**src/rtl/pc_unit_ras_if.sv**
```systemverilog
// Fetch-control bundle between the PC unit and its requesters: redirect requests,
// the current fetch address and return-address-stack status.
interface pc_unit_ras_if #(
  parameter int unsigned PC_WIDTH  = 16,
  parameter int unsigned RAS_DEPTH = 4
);
  localparam int unsigned CountWidth = $clog2(RAS_DEPTH) + 1;

  logic                  stall;
  logic                  pc_write;
  logic [PC_WIDTH-1:0]   pc_in;
  logic                  branch_taken;
  logic [PC_WIDTH-1:0]   branch_target;
  logic                  jump;
  logic                  call;
  logic                  ret;
  logic [PC_WIDTH-1:0]   jump_target;
  logic [PC_WIDTH-1:0]   pc_out;
  logic [CountWidth-1:0] ras_count;
  logic                  ras_full;
  logic                  ras_empty;
  logic                  ras_overflow;
  logic                  ras_underflow;
  logic                  misalign;

  modport master (
    output stall, pc_write, pc_in, branch_taken, branch_target, jump, call, ret, jump_target,
    input  pc_out, ras_count, ras_full, ras_empty, ras_overflow, ras_underflow, misalign
  );

  modport slave (
    input  stall, pc_write, pc_in, branch_taken, branch_target, jump, call, ret, jump_target,
    output pc_out, ras_count, ras_full, ras_empty, ras_overflow, ras_underflow, misalign
  );
endinterface

```
**src/rtl/pc_unit_ras.sv**
```systemverilog
// Program-counter unit with a circular return-address stack for call/return.
// Define PC_ALIGN_CHECK_EN to force redirect targets onto PC_STEP alignment and flag misalign.
module pc_unit_ras #(
  parameter int unsigned         PC_WIDTH     = 16,
  parameter int unsigned         PC_STEP      = 2,
  parameter logic [PC_WIDTH-1:0] RESET_VECTOR = '0,
  parameter int unsigned         RAS_DEPTH    = 4
) (
  input logic           clk,
  input logic           rst_n,
  pc_unit_ras_if.slave  bus
);

  localparam int unsigned         PtrWidth   = $clog2(RAS_DEPTH);
  localparam int unsigned         CountWidth = PtrWidth + 1;
  localparam logic [PC_WIDTH-1:0] StepVal    = PC_WIDTH'(PC_STEP);
  localparam logic [PtrWidth-1:0] PtrLast    = PtrWidth'(RAS_DEPTH - 1);

  logic [PC_WIDTH-1:0]   pc_q, pc_d;
  logic [CountWidth-1:0] count_q, count_d;
  logic [PtrWidth-1:0]   ptr_q, ptr_d;
  logic                  overflow_q, overflow_d;
  logic                  underflow_q, underflow_d;
  logic [PC_WIDTH-1:0]   ras_q [RAS_DEPTH];

  logic [PC_WIDTH-1:0] pc_inc;
  logic [PtrWidth-1:0] ptr_inc, ptr_dec;
  logic [PC_WIDTH-1:0] ras_top;
  logic                full, empty;
  logic                push_en;
  logic                load_target;
  logic [PC_WIDTH-1:0] sel_target;
  logic [PC_WIDTH-1:0] aligned_target;

  assign pc_inc  = pc_q + StepVal;
  // ptr_q points at the next free slot; it wraps at RAS_DEPTH even when that is not a power of 2.
  assign ptr_inc = (ptr_q == PtrLast) ? '0 : ptr_q + PtrWidth'(1);
  assign ptr_dec = (ptr_q == '0) ? PtrLast : ptr_q - PtrWidth'(1);
  assign ras_top = ras_q[ptr_dec];
  assign full    = (count_q == CountWidth'(RAS_DEPTH));
  assign empty   = (count_q == '0);

  // Redirect target ranked below ret; call and jump share jump_target.
  always_comb begin
    sel_target  = '0;
    load_target = 1'b0;
    if (bus.call || bus.jump) begin
      sel_target  = bus.jump_target;
      load_target = 1'b1;
    end else if (bus.branch_taken) begin
      sel_target  = bus.branch_target;
      load_target = 1'b1;
    end else if (bus.pc_write) begin
      sel_target  = bus.pc_in;
      load_target = 1'b1;
    end
  end

`ifdef PC_ALIGN_CHECK_EN
  localparam logic [PC_WIDTH-1:0] AlignMask = PC_WIDTH'(PC_STEP - 1);

  logic misalign_q, misalign_d;

  assign aligned_target = sel_target & ~AlignMask;
  assign misalign_d     = !bus.stall && !bus.ret && load_target && |(sel_target & AlignMask);

  always_ff @(posedge clk or negedge rst_n) begin
    if (!rst_n) begin
      misalign_q <= 1'b0;
    end else begin
      misalign_q <= misalign_d;
    end
  end

  assign bus.misalign = misalign_q;
`else
  assign aligned_target = sel_target;
  assign bus.misalign   = 1'b0;
`endif

  always_comb begin
    pc_d        = pc_q;
    count_d     = count_q;
    ptr_d       = ptr_q;
    push_en     = 1'b0;
    overflow_d  = 1'b0;
    underflow_d = 1'b0;
    if (!bus.stall) begin
      if (bus.ret) begin
        if (empty) begin
          pc_d        = pc_inc;
          underflow_d = 1'b1;
        end else begin
          pc_d    = ras_top;
          ptr_d   = ptr_dec;
          count_d = count_q - CountWidth'(1);
        end
      end else if (bus.call) begin
        pc_d    = aligned_target;
        push_en = 1'b1;
        ptr_d   = ptr_inc;
        // When full, ptr_q already sits on the oldest entry, so the push overwrites it.
        if (full) begin
          overflow_d = 1'b1;
        end else begin
          count_d = count_q + CountWidth'(1);
        end
      end else if (load_target) begin
        pc_d = aligned_target;
      end else begin
        pc_d = pc_inc;
      end
    end
  end

  always_ff @(posedge clk or negedge rst_n) begin
    if (!rst_n) begin
      pc_q        <= RESET_VECTOR;
      count_q     <= '0;
      ptr_q       <= '0;
      overflow_q  <= 1'b0;
      underflow_q <= 1'b0;
    end else begin
      pc_q        <= pc_d;
      count_q     <= count_d;
      ptr_q       <= ptr_d;
      overflow_q  <= overflow_d;
      underflow_q <= underflow_d;
    end
  end

  // Stack contents need no reset; count_q alone defines which entries are valid.
  always_ff @(posedge clk) begin
    if (push_en) begin
      ras_q[ptr_q] <= pc_inc;
    end
  end

  assign bus.pc_out        = pc_q;
  assign bus.ras_count     = count_q;
  assign bus.ras_full      = full;
  assign bus.ras_empty     = empty;
  assign bus.ras_overflow  = overflow_q;
  assign bus.ras_underflow = underflow_q;

endmodule

```
**src/flat_wrapper.sv**
```systemverilog
// flat-port wrapper written by rule: the top's interface ports become plain ports
module pc_unit_ras_flat 
#(
  parameter int unsigned         PC_WIDTH     = 16,
  parameter int unsigned         PC_STEP      = 2,
  parameter logic [PC_WIDTH-1:0] RESET_VECTOR = '0,
  parameter int unsigned         RAS_DEPTH    = 4
)
  (clk, rst_n, bus_stall, bus_pc_write, bus_pc_in, bus_branch_taken, bus_branch_target, bus_jump, bus_call, bus_ret, bus_jump_target, bus_pc_out, bus_ras_count, bus_ras_full, bus_ras_empty, bus_ras_overflow, bus_ras_underflow, bus_misalign);
  pc_unit_ras_if #(.PC_WIDTH(PC_WIDTH), .RAS_DEPTH(RAS_DEPTH)) bus_i ();
  input logic clk;
  input logic rst_n;
  input wire logic [$bits(bus_i.stall)-1:0] bus_stall;
  input wire logic [$bits(bus_i.pc_write)-1:0] bus_pc_write;
  input wire logic [$bits(bus_i.pc_in)-1:0] bus_pc_in;
  input wire logic [$bits(bus_i.branch_taken)-1:0] bus_branch_taken;
  input wire logic [$bits(bus_i.branch_target)-1:0] bus_branch_target;
  input wire logic [$bits(bus_i.jump)-1:0] bus_jump;
  input wire logic [$bits(bus_i.call)-1:0] bus_call;
  input wire logic [$bits(bus_i.ret)-1:0] bus_ret;
  input wire logic [$bits(bus_i.jump_target)-1:0] bus_jump_target;
  output wire logic [$bits(bus_i.pc_out)-1:0] bus_pc_out;
  output wire logic [$bits(bus_i.ras_count)-1:0] bus_ras_count;
  output wire logic [$bits(bus_i.ras_full)-1:0] bus_ras_full;
  output wire logic [$bits(bus_i.ras_empty)-1:0] bus_ras_empty;
  output wire logic [$bits(bus_i.ras_overflow)-1:0] bus_ras_overflow;
  output wire logic [$bits(bus_i.ras_underflow)-1:0] bus_ras_underflow;
  output wire logic [$bits(bus_i.misalign)-1:0] bus_misalign;
  assign bus_i.stall = bus_stall;
  assign bus_i.pc_write = bus_pc_write;
  assign bus_i.pc_in = bus_pc_in;
  assign bus_i.branch_taken = bus_branch_taken;
  assign bus_i.branch_target = bus_branch_target;
  assign bus_i.jump = bus_jump;
  assign bus_i.call = bus_call;
  assign bus_i.ret = bus_ret;
  assign bus_i.jump_target = bus_jump_target;
  assign bus_pc_out = bus_i.pc_out;
  assign bus_ras_count = bus_i.ras_count;
  assign bus_ras_full = bus_i.ras_full;
  assign bus_ras_empty = bus_i.ras_empty;
  assign bus_ras_overflow = bus_i.ras_overflow;
  assign bus_ras_underflow = bus_i.ras_underflow;
  assign bus_misalign = bus_i.misalign;
  pc_unit_ras #(.PC_WIDTH(PC_WIDTH), .PC_STEP(PC_STEP), .RESET_VECTOR(RESET_VECTOR), .RAS_DEPTH(RAS_DEPTH)) u_core (.clk(clk), .rst_n(rst_n), .bus(bus_i));
endmodule
```
**config.mk**
```make
export PLATFORM = asap7
export DESIGN_NAME = pc_unit_ras_flat
export DESIGN_NICKNAME = d
export VERILOG_FILES = /design/src/rtl/pc_unit_ras_if.sv /design/src/rtl/pc_unit_ras.sv /design/src/flat_wrapper.sv
export SDC_FILE = /design/constraint.sdc
export NUM_CORES = 1
export LEC_CHECK = 0
export BUFFER_PORTS_ARGS = -buffer_cell BUFx2_ASAP7_75t_R
export CORE_ASPECT_RATIO = 1.25
export CORE_MARGIN = 3
export CORE_UTILIZATION = 40
export CORNER = TC
export DETAILED_ROUTE_END_ITERATION = 8
export GPL_TIMING_DRIVEN = 1
export PLACE_DENSITY = 0.71
export SKIP_CTS_REPAIR_TIMING = 1
export SYNTH_ARGS = -nofsm -noshare
export SYNTH_HDL_FRONTEND = slang
export SYNTH_SLANG_ARGS = --single-unit
```
**constraint.sdc**
```tcl
# times in ps, capacitances in fF
create_clock -name clk -period 560 [get_ports clk]
set_input_delay 112 -clock clk [delete_from_list [all_inputs] [get_ports clk]]
set_output_delay 112 -clock clk [all_outputs]
set_load 10 [all_outputs]
```
After elaboration in Yosys (flattened, before gate mapping)

Memories as Yosys holds them, arrays and structs flattened.
Index checks and enable logic that the tools add are counted.

Eq/ne operators: 4
Multiply operators: 0
Bitwise gates (word level): 1
Div/mod/pow operators: 0
Shift-type cells: 0
$add $sub $neg: 5
Reductions and logical operators: 6
$lt $le $gt $ge: 0
Mux-type cells: 31

Operator list:

| cell                    | number |
|---|---|
| $mux W16                | 7 |
| $add A16 B2 Y16 const B | 1 |
| $mux W1                 | 15 |
| $mux W3                 | 4 |
| $mux W2                 | 5 |
| $ne A2 B2 Y1 const B    | 2 |
| $reduce_and A4 Y1       | 1 |
| $add A3 B1 Y3 const B   | 1 |
| $eq A3 B3 Y1 const B    | 1 |
| $logic_not A3 Y1        | 1 |
| $reduce_and A3 Y1       | 1 |
| $sub A3 B1 Y3 const B   | 1 |
| $add A2 B1 Y2 const B   | 1 |
| $eq A2 B2 Y1 const B    | 1 |
| $logic_not A2 Y1        | 1 |
| $reduce_bool A2 Y1      | 1 |
| $sub A2 B1 Y2 const B   | 1 |
| $logic_or A1 B1 Y1      | 1 |
| $not A1 Y1              | 1 |

Logic and storage cells: 53
Output and inout bits: 24
Register bits after elaboration: 23
Bits in latches: 0
RAM bits: 64
Bits in read-only memories: 0
Memories kept: 1
Input port bits: 56

Memories:

| memory       | words | width | rd ports | clocked after memory_dff | write ports | line              | RTL |
|---|---|---|---|---|---|---|---|
| u_core.ras_q | 4     | 16    | 1        | 0                        | 1           | pc_unit_ras.sv:24 | `logic [PC_WIDTH-1:0] ras_q [RAS_DEPTH];` |

Depth between registers and ports, before layout

Gate-level depths: netlist of run 1.

Word-level depth: 6
Gate-level depth with buffers: 8

Worst setup path before layout of run 1

No wires, ideal clock.

Path kind: in2reg
From: input port bus_call
To: memory u_core.ras_q[2][4]
Arrival: 321.1 ps
Cell stages on the path: 8
Path buffers: 3
Path slack: 220.9 ps
Cells stage by stage: BUFx2 -> INVx1 -> OR3x1 -> OR3x1 -> BUFx2 -> BUFx2 -> NAND2x1 -> OA21x2

Cells in the longest elaborated chain, start to end: 5

RTL lines:

| what                          | line               | RTL |
|---|---|---|
| start: declaration            | flat_wrapper.sv:19 | `input wire logic [$bits(bus_i.call)-1:0] bus_call;` |
| $mux W1                       | pc_unit_ras.sv:98  | `end else if (bus.call) begin` |
| $mux W1                       | pc_unit_ras.sv:89  | `if (bus.ret) begin` |
| $mux W1                       | pc_unit_ras.sv:88  | `if (!bus.stall) begin` |
| $mux W1                       | pc_unit_ras.sv:134 | `if (push_en) begin` |
| $mux W1 (not written as such) | pc_unit_ras.sv:135 | `ras_q[ptr_q] <= pc_inc;` |
| end: declaration              | pc_unit_ras.sv:24  |  |

No other way between the ends.

Final worst setup path of run 1

From: register u_core.ptr_q[1]
To: memory u_core.ras_q[1][6]

RTL lines:

| what                     | line               | RTL |
|---|---|---|
| start: declaration       | pc_unit_ras.sv:21  | `logic [PtrWidth-1:0] ptr_q, ptr_d;` |
| start signal: assignment | pc_unit_ras.sv:126 | `ptr_q <= ptr_d;` |

Straight into the memory's write port.

==> summary.txt, run 1 <==
Timing
  • Setup ws final: between 150 and 200 ps
  • Rel. slew slack: around a quarter
  • Fin Setup TNS: 0 ps
  • Fmax achieved: ~2400 MHz
  • Worst Max-Slew Pin Slew: 236 ps
  • Final setup skew: 5.69 ps
  • Max-slew violations: 0
  • Final hold violations: 0
  • # setup viols final: 0
  • WHS: between 50 and 60 ps
  • Tcrit/Tclk final: about three quarters
  • RSZ-0062 raised after global routing: no
  • Post-route minimum period: 409 ps

Run status
  • Status: complete, no violations

Yosys
  • Post-synth ARST share: 26.4%
  • Synth warnings: 1
  • Top post-synthesis cells by area: DFFHQNx1, DFFASRHQNx1, OA21x2, NAND2x1, AO21x1
  • Post-Synthesis Cell Area: between 70 and 80 um^2
  • Top FF cell, synth: DFFHQNx1
  • Post-Syn Instances: 546
  • Yosys top cell area share: 26.4%
  • Synth Register Bits: 87
  • Syn_area_per_cell: 0.129 um^2
  • Commonest cells in the netlist: NAND2x1, OA21x2, DFFHQNx1, INVx1, AO21x1
  • Number of distinct library cells after synthesis: 39
  • Register area share after synthesis: around two fifths
  • Largest area contributor in the synthesized netlist: DFFHQNx1
  • Most frequent cell after synthesis: NAND2x1

Pwr
  • Reg power frac: between 40% and 50%
  • Peak supply drop: 0.00294 V
  • Pleak: 59.6 nW
  • Combinational share of power: between 40 and 50%
  • Power Total: approximately 0.97 mW
  • Power Density: approximately 12000 mW/mm^2
  • Psw: around 0.37 mW
  • Switching Share: about 38%
  • Clock group share of total power: 12.8%
  • Power Internal: 0.601 mW

Clock network
  • Clock Tree Root: BUFx4
  • Inserted Clock Buffers: 9
  • Clock buffer depth: 2
  • Clk pin slew, worst setup/hold paths: roughly 29 ps
  • # clock sinks: just under 90
  • Clock Latency Late Sink: 66 ps
  • CTS tree: built
  • H-tree levels: 3

Route
  • Routed Antenna Nets: 0
  • Via count: between 5000 and 6000
  • Wire length per cell: 2.27 um
  • # DRC: 0
  • Final wirelength: 1.66 mm
  • DRT iter0 DRCs: approximately 160
  • DR vias/cell: 7.02
  • TritonRoute pass-1 iters: 4

Place
  • GPL Wtd Cong: around 0.55
  • Post-DP HPWL: approximately 1.3 mm
  • Placed inst area: a little under 80 um^2
  • Setup WS pre-CTS: 137 ps
  • Port buffer count: 78
  • Placed Cells: between 700 and 800

Finish
  • Post-layout instance area: between 70 and 80 um^2
  • NumNets Final: between 600 and 700
  • Area growth syn-to-layout: 12.5%
  • Antenna diode count: 0
  • Share of cells above drive strength 1: between 40% and 50%
  • Fin util: between 40% and 50%
  • Filler cell count: 876
  • Final cell count without fillers: between 700 and 800

Worst setup path
  • Startpoint Class: flip-flop
  • Worst R2R Start: u_core.ptr_q[1]
  • Peak fanout along the critical path: 32
  • Worst setup EP type: flip-flop
  • WP data arrival: about 460 ps
  • Reg2reg end: u_core.ras_q[1][6]
  • CP Data Required Time: 615 ps
  • FF-to-FF setup slack: ~150 ps
  • Crit Path Class: flip-flop to flip-flop
  • R2R cell count: 5

Floorplanning
  • I/O Pins: 80
  • Initial Utilization: about two fifths
  • Core area: 172 um^2
  • Die X-Extent: 17.9 um
  • Die area: ~370 um^2
  • Core Rows: 54
  • Die height: about 21 um

GRT
  • Largest net degree at the start of global routing: 66
  • Total GRT Usage: under 10%
  • Global-route wire length before repair: 2.52 mm
  • Number of global-route vias before repair: 4700
  • Total grt overflow: 0

Min path
  • Worst hold path class: input pin to async pin

Run
  • MaxCap Viol Count: 0
-- cells in the final DEF, fill, tap and decap left out, types with 6 or more instances in the layout --
cell type and count:
INVx1 53, OAI21x1 12, AND3x1 7, NAND2x1 78
OA22x2 6, OR2x2 11, OA21x2 73, OR3x1 11
DFFASRHQNx1 23, XNOR2x2 8, AO221x1 21, DFFHQNx1 64
BUFx4 9, TIEHIx1 23, BUFx2 79, NOR2x1 6
AND2x2 22, OA211x2 26, AO21x1 43, AND4x1 7
-- critical path, cell delays in order, from the launching register on --
cell,delay (ps)
DFFASRHQNx1,122
INVx1,106
OR3x1,53
BUFx3,46
NAND2x1,27
OA21x2,25
-- metal layers --
layer | wire length [um] | GRT usage [%]
M2 | 538 | 9.90
M3 | 774 | 10.2
M4 | 311 | 4.77
M5 | 29 | 1.06
M6 | 3 | 0
M7 | 0 | 0
-- area by class of cell --
cell class / count / area, um^2 / share of cell area [%]
Tie cell: 24 / 1.05 / 1.32
Sequential cell: 87 / 27.4 / 34.5
Timing Repair Buffer: 83 / 6.12 / 7.71
Tap cell: 108 / 3.15 / 3.96
Clock inverter: 3 / 0.277 / 0.349
Inverter: 53 / 2.32 / 2.92
Multi-Input combinational cell: 361 / 37.5 / 47.2
Clock buffer: 13 / 1.66 / 2.09
-- power groups by stage --
stage / sequential (mW) / combinational, mW / clock, mW
2_1_floorplan: 0.383 / 0.413 / 0
3_3_place_gp: 0.396 / 0.448 / 0
3_5_place_dp: 0.398 / 0.452 / 0
4_1_cts: 0.391 / 0.454 / 0.124
5_1_grt: 0.396 / 0.473 / 0.130
6_report: 0.390 / 0.453 / 0.124
-- flip-flops by register name (all words and copies together), names as in the netlist --
signal,flops
u_core.ras_q,64
u_core.bus.pc_out,16
u_core.bus.ras_count,3
u_core.ptr_q,2
u_core.bus.ras_overflow,1
u_core.bus.ras_underflow,1
-- how the worst max path moves through the flow --
| stage | endpoint | slack (ps) | start | cells after the start |
|---|---|---|---|---|
| floorplan | u_core.ras_q[2][4] | 221 | bus_call | 8 |
| global placement | u_core.ras_q[2][5] | 143 | bus_stall | 6 |
| detailed placement | u_core.ras_q[2][3] | 137 | bus_stall | 6 |
| CTS | u_core.bus.pc_out[12] | 160 | u_core.ptr_q[1] | 5 |
| global route | u_core.ras_q[1][5] | 136 | u_core.ptr_q[1] | 5 |
| finish | u_core.ras_q[1][6] | 151 | u_core.ptr_q[1] | 5 |
-- cells by family (layout without fill, tap and decap cells) --
logic type | Yosys count | after routing | synth area share, %
other cells | 2 | 24 | 0.124
flops | 87 | 87 | 38.8
simple gates | 151 | 151 | 19.2
compound gates | 197 | 197 | 30.9
buf+inv | 96 | 152 | 7.99
xor+xnor | 13 | 13 | 3.03
(Power assumes the default switching activity.)
==> run 2, diff against run 1 <==
--- a/config.mk
+++ b/config.mk
@@ -12,7 +12,7 @@
 export CORNER = TC
 export DETAILED_ROUTE_END_ITERATION = 8
 export GPL_TIMING_DRIVEN = 1
-export PLACE_DENSITY = 0.71
+export PLACE_DENSITY = 0.73
 export SKIP_CTS_REPAIR_TIMING = 1
 export SYNTH_ARGS = -nofsm -noshare
 export SYNTH_HDL_FRONTEND = slang
==> constraint.sdc (replaced) <==
# times in ps, capacitances in fF
create_clock -name clk -period 350 [get_ports clk]
set_input_delay 70 -clock clk [delete_from_list [all_inputs] [get_ports clk]]
set_output_delay 70 -clock clk [all_outputs]
set_load 10 [all_outputs]
==> run 2 against run 1 <==
Effect of this change: total power increased by 59%; first-iteration DRC count decreased by 13%; combinational power increased by 68%.
==> summary.txt, run 2 (synthesized netlist as in run 1, its figures left out) <==
Run status
  • Status: complete, no violations

Route
  • Wire length per cell: between 2 and 2.5 um
  • M3 WL: 759 um
  • TritonRoute pass-1 iters: 4
  • Routed Antenna Nets: 0
  • DRT iter0 DRCs: ~140
  • Via count: about 5200
  • Wl on M2: about 530 um
  • DR top layer: M5
  • DR vias/cell: roughly 7
  • WL M4: between 300 and 400 um
  • # DRC: 0
  • Final wirelength: 1.63 mm

Worst setup path
  • R2R cell count: 5
  • Crit Path Class: flip-flop to output pin
  • Worst setup EP type: output pin
  • FF-to-FF setup slack: 42 ps
  • CP Data Required Time: 280 ps
  • WP data arrival: between 200 and 300 ps
  • Startpoint Class: flip-flop
  • Peak fanout along the critical path: 5

Clock network
  • Clk pin slew, worst setup/hold paths: 31 ps
  • CTS tree: built
  • H-tree levels: 3
  • # clock sinks: 87
  • Clock Latency Late Sink: 66 ps
  • Inserted Clock Buffers: 9
  • Clock buffer depth: 2
  • Clock Tree Root: BUFx4

Finish
  • Largest reg by FF count: u_core.ras_q
  • Storage cell area: about 27 um^2
  • Most frequent cells in the layout: NAND2x1, BUFx2, OA21x2, DFFHQNx1, INVx1
  • Number of flip-flops under the largest register name: 64
  • Antenna diode count: 0
  • Filler cell count: ~840
  • Multi-input logic area: about 38 um^2
  • Area growth syn-to-layout: 14.8%
  • Fin util: around 47%
  • NumNets Final: 692
  • Share of cells above drive strength 1: a little over two fifths

Timing
  • Setup ws final: around 26 ps
  • RSZ-0062 raised after global routing: no
  • Tcrit/Tclk final: 92.7%
  • Final setup skew: roughly 5.6 ps
  • Final hold violations: 0
  • Post-route minimum period: approximately 320 ps
  • Fin Setup TNS: 0 ps
  • # setup viols final: 0
  • Fmax achieved: approximately 3000 MHz
  • Max-slew violations: 0
  • Worst Max-Slew Pin Slew: between 150 and 200 ps
  • Rel. slew slack: 50.7%

Pwr
  • Combinational share of power: between 40 and 50%
  • Power Density: 19000 mW/mm^2
  • Clock group share of total power: roughly 11%
  • Power Internal: around 0.94 mW
  • Peak supply drop: around 0.0045 V
  • Switching Share: ~39%
  • Pleak: a little over 60 nW
  • Psw: 0.598 mW
  • Reg power frac: between 30% and 40%

Floorplanning
  • Die X-Extent: between 15 and 20 um
  • Die area: around 370 um^2
  • Initial Utilization: between 40% and 50%
  • I/O Pins: 80
  • Core area: between 150 and 200 um^2
  • Die height: 20.9 um
  • Core Rows: between 50 and 60

Min path
  • Worst hold path class: input pin to async pin

Place
  • Setup WS pre-CTS: approximately 48 ps
  • GPL Wtd Cong: 0.549
  • Post-DP HPWL: around 1.3 mm
  • Port buffer count: a little under 80

GRT
  • Largest net degree at the start of global routing: 46
  • Global-route wire length before repair: 2.58 mm
  • Number of global-route vias before repair: just under 5000
  • Total GRT Usage: about 5.3%
  • Total grt overflow: 0

Run
  • MaxCap Viol Count: 0
==> run 2: changes by cell type in the layout (fill, tap and decap cells not counted), moves of 2 or more <==
cell,delta
BUFx4f,-2
BUFx3,+16
INVx3,+2
CKINVDCx5p33,+2
==> run 2: worst paths after layout <==
path	startpoint	end
max in group asynchronous	rst_n	u_core.ptr_q[0]
min in group clk	bus_ret	u_core.bus.ras_underflow
worst max register to register	u_core.bus.pc_out[3]	u_core.bus.pc_out[14]
worst max-delay path	u_core.bus.ras_count[2]	bus_ras_full
worst min register to register	u_core.bus.pc_out[0]	u_core.bus.pc_out[0]
worst min-delay path	rst_n	u_core.bus.pc_out[7]
==> run 2: critical path, cell delays in order (launching register included) <==
cell,delay [ps]
DFFASRHQNx1,80
INVx1,31
AND3x1,34
BUFx2,40
==> run 2: layout make-up <==
class                   instances  share of cell area [%]
flip-flops and latches         87                    33.8
multi-input cells             361                    46.3
clock inverters                 7                    1.33
tie cells                      24                    1.29
clock buffers                   9                    1.13
inverters                      53                    2.86
repair buffers                100                    9.46
well taps                     108                    3.88
==> run 2: per-stage QoR <==
step | instances | power [mW] | hold WS (ps) | area (um^2)
floorplan | 568 | 1.27 | 48.8 | 71.6
global placement | 733 | 1.37 | 60.7 | 79.1
detailed placement | 733 | 1.38 | 62.2 | 79.1
CTS | 749 | 1.54 | 12.8 | 81.1
global route | 749 | 1.60 | 11.3 | 81.1
finish | 749 | 1.54 | 12.6 | 81.1
==> run 2: routing by layer <==
layer  global-route usage [%]  up-vias
M5                      0.964        0
M3                       10.2      323
M2                       10.0     2831
M6                          0        0
M4                       4.76       29
M1                          -     2030
M7                          0        -
==> run 2: power by group through the flow <==
stage	registers (mW)	logic (mW)	clock network (mW)
CTS	0.609	0.763	0.172
finish	0.608	0.761	0.172
floorplan	0.612	0.661	0
global placement	0.619	0.752	0
detailed placement	0.622	0.759	0
global route	0.617	0.797	0.181
==> run 3, diff against run 2 <==
--- a/config.mk
+++ b/config.mk
@@ -6,7 +6,7 @@
 export NUM_CORES = 1
 export LEC_CHECK = 0
 export BUFFER_PORTS_ARGS = -buffer_cell BUFx2_ASAP7_75t_R
-export CORE_ASPECT_RATIO = 1.25
+export CORE_ASPECT_RATIO = 1.1
 export CORE_MARGIN = 3
 export CORE_UTILIZATION = 40
 export CORNER = TC
==> run 3 against run 2 <==
Effect of this change: hold slack improved by 2.1 ps; sequential power hardly changed; critical path depth did not move; register-to-register slack worse by 4 ps; setup slack lost 6.7 ps; final area down 1.2%; via count increased by 2.3%; non-clock buffer count is 4 lower; global-route usage up 0.19 points; die area decreased by 0.21%; first-iteration DRC count decreased by 30%; critical endpoint is now bus_ras_empty.
==> summary.txt, run 3 (synthesized netlist as in run 1, its figures left out) <==
Run status
  • Status: complete, no violations

Finish
  • NumNets Final: slightly below 700
  • Share of cells above drive strength 1: 41.8%
  • Largest reg by FF count: u_core.ras_q
  • Post-layout instance area: 80.1 um^2
  • Area growth syn-to-layout: 13.4%
  • Commonest non-fill, non-tap cell in the layout: BUFx2
  • Antenna diode count: 0
  • Final cell count without fillers: 736
  • Number of flip-flops under the largest register name: 64
  • Most frequent cells in the layout: BUFx2, NAND2x1, OA21x2, DFFHQNx1, INVx1

Timing
  • Fin Setup TNS: 0 ps
  • # setup viols final: 0
  • Worst Max-Slew Pin Slew: between 150 and 200 ps
  • Max-slew violations: 0
  • Tcrit/Tclk final: 94.6%
  • Post-route minimum period: ~330 ps
  • RSZ-0062 raised after global routing: no
  • Final hold violations: 0
  • Setup ws final: approximately 19 ps
  • Fmax achieved: approximately 3000 MHz
  • Rel. slew slack: 49.9%
  • Final setup skew: 3.65 ps

Route
  • DR vias/cell: ~7.2
  • M3 WL: roughly 820 um
  • WL M4: between 150 and 200 um
  • DRT iter0 DRCs: 97
  • Final wirelength: roughly 1.7 mm
  • Via count: 5335
  • Wl on M2: about 580 um
  • TritonRoute pass-1 iters: 4
  • Wire length per cell: roughly 2.3 um
  • Routed Antenna Nets: 0
  • # DRC: 0

Min path
  • Worst hold path class: input pin to async pin

Clock network
  • Clock buffer depth: 2
  • # clock sinks: between 80 and 90
  • Clock Latency Late Sink: about 64 ps
  • H-tree levels: 3
  • Clk pin slew, worst setup/hold paths: roughly 25 ps
  • Inserted Clock Buffers: 9
  • Clock Tree Root: BUFx4
  • CTS tree: built

Worst setup path
  • Slowest stage delay, CP: between 90 and 100 ps
  • Peak fanout along the critical path: 8
  • R2R cell count: 5
  • CP max stage cell: DFFASRHQNx1
  • Top delay family on crit path: flip-flops
  • Worst setup EP type: output pin
  • Worst R2R Start: u_core.bus.pc_out[3]
  • Crit Path Class: flip-flop to output pin
  • Crit path buffers/inverters: 2
  • Cell chain of the critical path: NAND3x1 > INVx1 > BUFx2
  • CP endpoint: bus_ras_empty
  • FF-to-FF setup slack: roughly 38 ps
  • CP Data Required Time: around 280 ps
  • Reg2reg end: u_core.bus.pc_out[14]
  • Startpoint Class: flip-flop
  • WP data arrival: 261 ps
  • CP Launch Point: u_core.bus.ras_count[0]
  • WP depth: 3

Place
  • Setup WS pre-CTS: 45.1 ps
  • Port buffer count: 78
  • GPL Wtd Cong: about 0.56
  • Placed inst area: between 70 and 80 um^2
  • Post-DP HPWL: 1.32 mm
  • Placed Cells: around 720

Pwr
  • Combinational share of power: approximately half
  • Peak supply drop: ~0.0049 V
  • Switching Share: 37.6%
  • Psw: between 0.5 and 0.6 mW
  • Reg power frac: about two fifths
  • Pleak: 61.1 nW
  • Power Density: around 19000 mW/mm^2
  • Power Internal: between 0.9 and 1 mW
  • Power Total: about 1.5 mW
  • Clock group share of total power: between 10% and 20%

GRT
  • Total GRT Usage: 5.48%
  • M4 global-route usage: around 1.9%
  • Grt peak-use layer: M3
  • Global-route wire length before repair: 2.59 mm
  • GR M2 Demand/Resource: a little over a tenth
  • Total grt overflow: 0
  • Number of global-route vias before repair: ~5000
  • GR Util M3: a little over a tenth
  • Largest net degree at the start of global routing: 66

Floorplanning
  • Die height: 19.9 um
  • Core Rows: 50
  • Core area: around 170 um^2
  • I/O Pins: 80
  • Die area: roughly 370 um^2
  • Die X-Extent: between 15 and 20 um
  • Initial Utilization: about two fifths

Run
  • MaxCap Viol Count: 0
==> run 3: cell types whose count changed in the layout (fill, tap and decap cells not counted), moves of 2 or more <==
cell          before  now
BUFx2             78   80
BUFx3             21   16
BUFx4f             0    2
CKINVDCx5p33       2    0
INVx3              3    0
==> run 3: final cells by class <==
| class | instances | area, um^2 |
|---|---|---|
| clock inverters | 1 | 0.0437 |
| clock buffers | 14 | 1.50 |
| well taps | 100 | 2.92 |
| repair buffers | 96 | 7.38 |
| inverters | 53 | 2.32 |
| multi-input cells | 361 | 37.5 |
| fillers | 803 | 90.5 |
| flip-flops and latches | 87 | 27.4 |
| tie cells | 24 | 1.05 |
==> run 3: routing by layer <==
metal	up-vias	part of all wire (%)
M6	0	0
M4	93	9.5
M7	-	0
M3	334	48
M5	0	9.4
M1	2020	-
M2	2888	33
==> run 3: worst min path at each step <==
stage               depth (start not counted)  slack, ps              endpoint                 start
global route                                1         13  u_core.bus.pc_out[6]                 rst_n
finish                                      1         15  u_core.bus.pc_out[6]                 rst_n
floorplan                                   0         49  u_core.bus.pc_out[0]                 rst_n
global placement                            2         65    u_core.ras_q[2][6]    u_core.ras_q[2][6]
detailed placement                          1         64  u_core.bus.pc_out[0]  u_core.bus.pc_out[0]
CTS                                         1         14  u_core.bus.pc_out[6]                 rst_n
==> run 3: through the flow <==
stage	utilization (%)	hold slack, ps
after CTS	47.0	14.2
final	47.0	14.6
after global routing	47.0	12.6
after floorplan	-	48.8
after detailed placement	46.1	63.6
after global placement	46.1	64.6
==> run 3: worst register-to-register path, stage delays in order, from the launching register on <==
cell and delay (ps):
DFFASRHQNx1 68, OR4x1 68, OR3x2 59, OR3x1 41
XNOR2x1 29, AO22x2 31
==> run 3: power by group through the flow <==
stage	logic, mW	registers (mW)	clock network, mW
after global placement	0.744	0.620	0
final	0.754	0.609	0.169
after detailed placement	0.751	0.622	0
after CTS	0.755	0.609	0.170
after global routing	0.786	0.618	0.179
after floorplan	0.661	0.612	0
